--- src/rtl/wb_pkg.sv ---
// Shared types and helpers for the register-file write-back block.
package wb_pkg;

  localparam int unsigned XLEN_DEFAULT = 32;
  localparam int unsigned RW           = 5;

  localparam logic [2:0] F3_LB  = 3'b000;
  localparam logic [2:0] F3_LH  = 3'b001;
  localparam logic [2:0] F3_LW  = 3'b010;
  localparam logic [2:0] F3_LBU = 3'b100;
  localparam logic [2:0] F3_LHU = 3'b101;

  typedef enum logic {S_IDLE, S_WAIT} ld_state_e;

  typedef struct packed {
    logic [XLEN_DEFAULT-1:0] data;
    logic                    err;
  } ld_fmt_t;

  // Extract and extend load data; misaligned halves/words fall back to the aligned lane.
  function automatic ld_fmt_t fmt_load(input logic [2:0] f3, input logic [1:0] off,
                                       input logic [XLEN_DEFAULT-1:0] word);
    ld_fmt_t     r;
    logic [7:0]  b;
    logic [15:0] h;
    b      = word[{off, 3'b000} +: 8];
    h      = off[1] ? word[31:16] : word[15:0];
    r.err  = 1'b0;
    r.data = word;
    case (f3)
      F3_LB:  r.data = {{(XLEN_DEFAULT-8){b[7]}}, b};
      F3_LBU: r.data = {{(XLEN_DEFAULT-8){1'b0}}, b};
      F3_LH: begin
        r.data = {{(XLEN_DEFAULT-16){h[15]}}, h};
        r.err  = off[0];
      end
      F3_LHU: begin
        r.data = {{(XLEN_DEFAULT-16){1'b0}}, h};
        r.err  = off[0];
      end
      F3_LW:   r.err = (off != 2'b00);
      default: r.err = 1'b1;
    endcase
    return r;
  endfunction

endpackage

--- src/rtl/wb_fifo.sv ---
// ALU result buffer: in-order rd/data FIFO exposing per-entry valid and rd for hazard tracking.
module wb_fifo
  import wb_pkg::*;
#(
  parameter int unsigned DEPTH = 2,
  parameter int unsigned DW    = 32,
  localparam int unsigned AW   = $clog2(DEPTH)
) (
  input  logic                     clk,
  input  logic                     rst_n,
  input  logic                     push,
  input  logic [RW-1:0]            push_rd,
  input  logic [DW-1:0]            push_data,
  input  logic                     pop,
  output logic [RW-1:0]            head_rd_c,
  output logic [DW-1:0]            head_data_c,
  output logic                     full_c,
  output logic                     empty_c,
  output logic [DEPTH-1:0]         ent_valid_c,
  output logic [DEPTH-1:0][RW-1:0] ent_rd
);

  logic [DW-1:0] data_mem [DEPTH];
  logic [AW-1:0] wr_ptr, rd_ptr;
  logic [AW:0]   count;

  always_ff @(posedge clk or negedge rst_n) begin
    if (!rst_n) begin
      wr_ptr <= '0;
      rd_ptr <= '0;
      count  <= '0;
      ent_rd <= '0;
    end else begin
      if (push) begin
        ent_rd[wr_ptr]   <= push_rd;
        data_mem[wr_ptr] <= push_data;
        wr_ptr           <= wr_ptr + 1'b1;
      end
      if (pop) rd_ptr <= rd_ptr + 1'b1;
      case ({push, pop})
        2'b10:   count <= count + 1'b1;
        2'b01:   count <= count - 1'b1;
        default: count <= count;
      endcase
    end
  end

  assign head_rd_c   = ent_rd[rd_ptr];
  assign head_data_c = data_mem[rd_ptr];
  assign full_c      = (count == (AW+1)'(DEPTH));
  assign empty_c     = (count == '0);

  // An entry is live when its distance from the read pointer is below the fill level.
  always_comb begin
    ent_valid_c = '0;
    for (int unsigned i = 0; i < DEPTH; i++) begin
      ent_valid_c[i] = ({1'b0, AW'(AW'(i) - rd_ptr)} < count);
    end
  end

endmodule

--- src/rtl/wb_writer.sv ---
// Register-file write port arbiter: merges ALU results and formatted load returns.
module wb_writer
  import wb_pkg::*;
#(
  parameter int unsigned XLEN       = XLEN_DEFAULT,
  parameter int unsigned FIFO_DEPTH = 2
) (
  input  logic            clk,
  input  logic            rst_n,
  input  logic            alu_valid,
  output logic            alu_ready,
  input  logic [4:0]      alu_rd,
  input  logic [XLEN-1:0] alu_data,
  input  logic            ld_issue_valid,
  output logic            ld_issue_ready,
  input  logic [4:0]      ld_issue_rd,
  input  logic [2:0]      ld_issue_funct3,
  input  logic [1:0]      ld_issue_off,
  input  logic            ld_rsp_valid,
  input  logic [XLEN-1:0] ld_rsp_data,
  output logic            rf_wr_en,
  output logic [4:0]      rf_rd_addr,
  output logic [XLEN-1:0] rf_data,
  output logic [31:0]     busy_mask,
  output logic            err
);

  ld_state_e state_q, state_d;
  logic      issue_fire, rsp_fire, rsp_stray;
  logic [4:0] cap_rd;
  logic [2:0] cap_f3;
  logic [1:0] cap_off;
  ld_fmt_t   fmt;

  logic                          fifo_push, fifo_pop, fifo_full_c, fifo_empty_c;
  logic                          alu_acc, slot_free, direct;
  logic [4:0]                    head_rd_c;
  logic [XLEN-1:0]               head_data_c;
  logic [FIFO_DEPTH-1:0]         ent_valid_c;
  logic [FIFO_DEPTH-1:0][RW-1:0] ent_rd;

  always_ff @(posedge clk or negedge rst_n) begin
    if (!rst_n) state_q <= S_IDLE;
    else        state_q <= state_d;
  end

  always_comb begin
    state_d        = state_q;
    ld_issue_ready = 1'b0;
    issue_fire     = 1'b0;
    rsp_fire       = 1'b0;
    rsp_stray      = 1'b0;
    case (state_q)
      S_IDLE: begin
        ld_issue_ready = 1'b1;
        issue_fire     = ld_issue_valid;
        rsp_stray      = ld_rsp_valid;
        if (ld_issue_valid) state_d = S_WAIT;
      end
      S_WAIT: begin
        rsp_fire = ld_rsp_valid;
        if (ld_rsp_valid) state_d = S_IDLE;
      end
      default: state_d = S_IDLE;
    endcase
  end

  assign fmt = fmt_load(cap_f3, cap_off, ld_rsp_data);

  // A load return owns the port; otherwise the oldest buffered ALU result, else the new one.
  assign alu_ready = !fifo_full_c;
  assign alu_acc   = alu_valid && alu_ready && (alu_rd != 5'd0);
  assign slot_free = !rsp_fire;
  assign fifo_pop  = slot_free && !fifo_empty_c;
  assign direct    = slot_free && fifo_empty_c && alu_acc;
  assign fifo_push = alu_acc && !direct;

  wb_fifo #(.DEPTH(FIFO_DEPTH), .DW(XLEN)) u_fifo (
    .clk        (clk),
    .rst_n      (rst_n),
    .push       (fifo_push),
    .push_rd    (alu_rd),
    .push_data  (alu_data),
    .pop        (fifo_pop),
    .head_rd_c  (head_rd_c),
    .head_data_c(head_data_c),
    .full_c     (fifo_full_c),
    .empty_c    (fifo_empty_c),
    .ent_valid_c(ent_valid_c),
    .ent_rd     (ent_rd)
  );

  always_ff @(posedge clk or negedge rst_n) begin
    if (!rst_n) begin
      cap_rd     <= '0;
      cap_f3     <= '0;
      cap_off    <= '0;
      rf_wr_en   <= 1'b0;
      rf_rd_addr <= '0;
      rf_data    <= '0;
      err        <= 1'b0;
    end else begin
      if (issue_fire) begin
        cap_rd  <= ld_issue_rd;
        cap_f3  <= ld_issue_funct3;
        cap_off <= ld_issue_off;
      end
      rf_wr_en <= 1'b0;
      if (rsp_fire) begin
        rf_wr_en   <= (cap_rd != 5'd0);
        rf_rd_addr <= cap_rd;
        rf_data    <= XLEN'(fmt.data);
      end else if (fifo_pop) begin
        rf_wr_en   <= 1'b1;
        rf_rd_addr <= head_rd_c;
        rf_data    <= head_data_c;
      end else if (direct) begin
        rf_wr_en   <= 1'b1;
        rf_rd_addr <= alu_rd;
        rf_data    <= alu_data;
      end
      if (rsp_stray || (rsp_fire && fmt.err)) err <= 1'b1;
    end
  end

  // Pending writes: the outstanding load plus every buffered ALU result.
  always_comb begin
    busy_mask = '0;
    if (state_q == S_WAIT) busy_mask[cap_rd] = 1'b1;
    for (int unsigned i = 0; i < FIFO_DEPTH; i++) begin
      if (ent_valid_c[i]) busy_mask[ent_rd[i]] = 1'b1;
    end
    busy_mask[0] = 1'b0;
  end

endmodule
--- config.mk ---
export PLATFORM = ihp-sg13g2
export DESIGN_NAME = wb_writer
export DESIGN_NICKNAME = d
export VERILOG_FILES = /design/src/rtl/wb_pkg.sv /design/src/rtl/wb_fifo.sv /design/src/rtl/wb_writer.sv
export SDC_FILE = /design/constraint.sdc
export NUM_CORES = 1
export LEC_CHECK = 0
export BUFFER_PORTS_ARGS = -buffer_cell sg13g2_buf_1
export CORE_ASPECT_RATIO = 0.8
export CORE_MARGIN = 35
export CORE_UTILIZATION = 40
export CTS_BUF_LIST = sg13g2_buf_2
export CTS_CLUSTER_DIAMETER = 60
export CTS_CLUSTER_SIZE = 5
export DETAILED_ROUTE_END_ITERATION = 12
export PLACE_DENSITY = 0.64
export SYNTH_ARGS = -nofsm -noshare
export SYNTH_HDL_FRONTEND = slang
export SYNTH_HIERARCHICAL = 1
export SYNTH_SLANG_ARGS = --single-unit
export TNS_END_PERCENT = 30
--- constraint.sdc ---
create_clock -name clk -period 1.9 [get_ports clk]
set_input_delay 0.19 -clock clk [delete_from_list [all_inputs] [get_ports clk]]
set_output_delay 0.19 -clock clk [all_outputs]
set_load 0.05 [all_outputs]
==> impl_results.md <==
- Site row count: 43
- Total CTS buffers: 49
- Max-slew violation count: 0
- Drt initial violations: 332
- CTS Buffer Depth: 3
- CP required: 1710 ps
- Synth warn: 4
- Multi-input gate area: 6655 um2
- Hold Slack: 36.30 ps
- Worst path slowest cell: dfrbpq_2
- Clk root buf: buf_2
- Max_cap viols: 0
- Flop-to-flop setup slack: 360 ps
- Crit path launch: u_fifo/rd_ptr
- Failing checks: max-fanout violations
- I/O Pins: 157
- CP startpoint kind: flip-flop
- Seq pwr share: 48.1%
- Via total after detailed routing: 6,866
- Period utilisation layout: 93.34%
- # diodes: 0
- Pins over their fanout limit: 1
- Hold Crit Class: in2reg
- Syn avg cell area: 17.55 um2
- Vias in the first global route: 7,383
- Ranking of synthesized cells by area: dfrbpq_1 46%, mux2_1 18%, a221oi_1 5.1%, nand2_1 3.5%, o21ai_1 3.1%
- # fillers: 1,963
- TritonCTS Sinks: 128
- Final instance area: 16,780 um2
- Crit path cell chain: a21o_1, nor2b_1, nor2b_2, a22oi_1, o21ai_1, buf_2
- Relative slew slack: 80.29%
- Synth Instances: 785
- Critical Path Sink Type: output pin
- Fraction of layout cells with a size suffix above 1: 8.171%
- Sw frac: 34.21%
- Final Hold Fails: 0
- Outcome: finished, violations left
- H-tree depth: 5
- CTS tree: built
- Residual DRC count: 0
- Final wirelength: 36,820 um
- Vias/cell: 6.098
- First-pass GRT wire length: 54,060 um
- Pre-Repair DR Iteration Count: 4
- Sw power: 4.230 mW
- Power per cell area: 736.8 nW/um2
- Cell Area, Synth: 13,780 um2
- Area grow syn2layout: 21.75%
- Fin cells: 1,126
- DP Cell Count: 1,019
- Antenna violations before repair: 1
- DP Area: 15,330 um2
- Tap cells: 0
- Chip width: 277.5 um
- Total track usage: 7.288%
- Drt wl/cell: 32.70 um
- Gate power share: 42.2%
- Post-synth top area cell: dfrbpq_1
- Internal power: 8.132 mW
- Die ar.: 65,500 um2
- Largest net degree at the start of global routing: 17
- Clk pin slew, worst setup/hold paths: 50 ps
- Leakage: 1148 nW
- Remaining antenna violation count: 0
- Clock Latency Late Sink: 430 ps
- Worst r2r dst: rf_data[4]
- Crit Path Max Fanout: 8
- Clock skew: 21.09 ps
- Nets@finish: 1,212
- Yosys top cell area share: 45.51%
- Worst Setup EP: busy_mask[28]
- Arr. time, crit path: 1580 ps
- Post-DP HPWL: 29,730 um
- RD Place Congestion: 0.5142
- Initial Util: 40.89%
- Tmin final: 1774 ps
- Worst path max stage delay: 260 ps
- Post-route total power: 12.36 mW
- R2R cell count: 8
- Reg area: 6272 um2
- Final setup fails: 0
- Remaining Overflow, GRT: 0
- FF+latch count, synth: 128
- Register area share after synthesis: 45.51%
- CP Class: reg2out
- Max VDD drop: 21.61 mV
- Die height: 236.0 um
- Cell variety after synth: 35
- Clock share of power: 9.7%
- Core area: 33,700 um2
- Max Fclk: 0.5638 GHz
- Actual slew at the worst max-slew pin: 494.2 ps
- Critical R2R Launch: u_fifo/count[0]
- Port Buffers: 155
==> power groups by stage <==
stage          clock (mW)  sequential [mW]  combinational (mW)
6_report             1.20             5.95                5.21
5_1_grt              1.33             6.06                5.67
4_1_cts              1.21             5.95                5.18
3_5_place_dp            0             5.99                5.08
3_3_place_gp            0             5.97                5.05
2_1_floorplan           0             6.45                3.33
==> cell families (layout without fill, tap and decap cells) <==
| family | count (synthesis) | in the layout | synth area share [%] |
|---|---|---|---|
| AO/OA/AOI/OAI | 158 | 158 | 13.30 |
| XOR/XNOR | 5 | 5 | 0.5267 |
| multiplexers | 134 | 134 | 17.64 |
| buffers and inverters | 102 | 380 | 6.255 |
| AND/OR/NAND/NOR | 256 | 256 | 16.66 |
| other | 2 | 65 | 0.1053 |
| flip-flops | 128 | 128 | 45.51 |
==> cell usage in the layout (no fill, tap or decap), drive strengths merged, types with 10 or more instances in the layout <==
master / instances
buf: 288
mux2: 134
dfrbpq: 128
nand2: 68
tiehi: 64
dlygate4sd3: 57
a221oi: 48
o21ai: 47
nor3: 36
inv: 35
nor2b: 34
a22oi: 32
nand2b: 27
and2: 27
or2: 22
a21o: 21
nor2: 12
and3: 10
a21oi: 10
==> sequential cells by signal, summed over array words and instances (netlist names) <==
name / cells
u_fifo/data_mem: 64
rf_data: 32
u_fifo/ent_rd: 10
cap_rd: 5
rf_rd_addr: 5
cap_f3: 3
cap_off: 2
u_fifo/count: 2
err: 1
rf_wr_en: 1
state_q: 1
u_fifo/rd_ptr: 1
u_fifo/wr_ptr: 1
==> cell type report <==
| cell class | instances | share of cell area (%) |
|---|---|---|
| Timing Repair Buffer | 296 | 16.35 |
| Clock buffer | 49 | 2.650 |
| Inverter | 35 | 1.136 |
| Sequential cell | 128 | 37.38 |
| Tie cell | 65 | 2.812 |
| Multi-Input combinational cell | 553 | 39.67 |
==> repair_timing <==
action                     4_1_cts  5_1_grt
resized for setup                7       17
setup endpoints to repair       15       25
hold endpoints to repair        89        9
hold buffers                    51        6
pin swaps                        0        0
setup buffers                    0        1
==> routing by layer <==
layer / global-route usage (%) / wire, um
Metal2: 16.60 / 17780
Metal5: 0 / 14
Metal3: 12.75 / 17630
Metal4: 0.1773 / 1400
==> stage by stage <==
step	worst slack, ps	utilization, %	TNS (ps)
after floorplan	325.3	-	0
after global placement	357.0	45.47	0
after detailed placement	326.7	45.47	0
after CTS	0.6108	49.32	0
after global routing	-27.79	49.78	-58.75
final	126.5	49.78	0
==> how the worst min path moves through the flow <==
| stage | startpoint | to | slack [ps] | cells after the start |
|---|---|---|---|---|
| 5_1_grt | ld_rsp_data[28] | rf_data[28] | 2 | 3 |
| 3_5_place_dp | err | err | 280 | 1 |
| 3_3_place_gp | err | err | 270 | 1 |
| 6_report | ld_rsp_data[4] | rf_data[4] | 40 | 3 |
| 4_1_cts | alu_rd[1] | u_fifo/ent_rd[6] | 0.03 | 2 |
| 2_1_floorplan | rst_n | cap_f3[0] | 290 | 0 |
==> synth_stat cells, drive strengths merged <==
cell type / number
a21o: 21
a21oi: 10
dfrbpq: 128
buf: 67
xor2: 2
nor3: 36
and4: 2
a22oi: 32
nor4: 7
and3: 10
tiehi: 1
nand3b: 3
o21ai: 47
tielo: 1
or3: 1
nand2b: 27
and2: 27
nor2b: 34
mux2: 134
nor2: 12
xnor2: 3
nand3: 7
a221oi: 48
nand2: 68
or2: 22
inv: 35
==> worst max-delay path, delay by kind of cell, from the launching register on <==
family                 cells  cell delay [ps]
buffers and inverters      1              190
DFF                        1              260
and+or+nand+nor            2              360
AOI/OAI and AO/OA          3              360
Power figures use the tool's default switching activity.
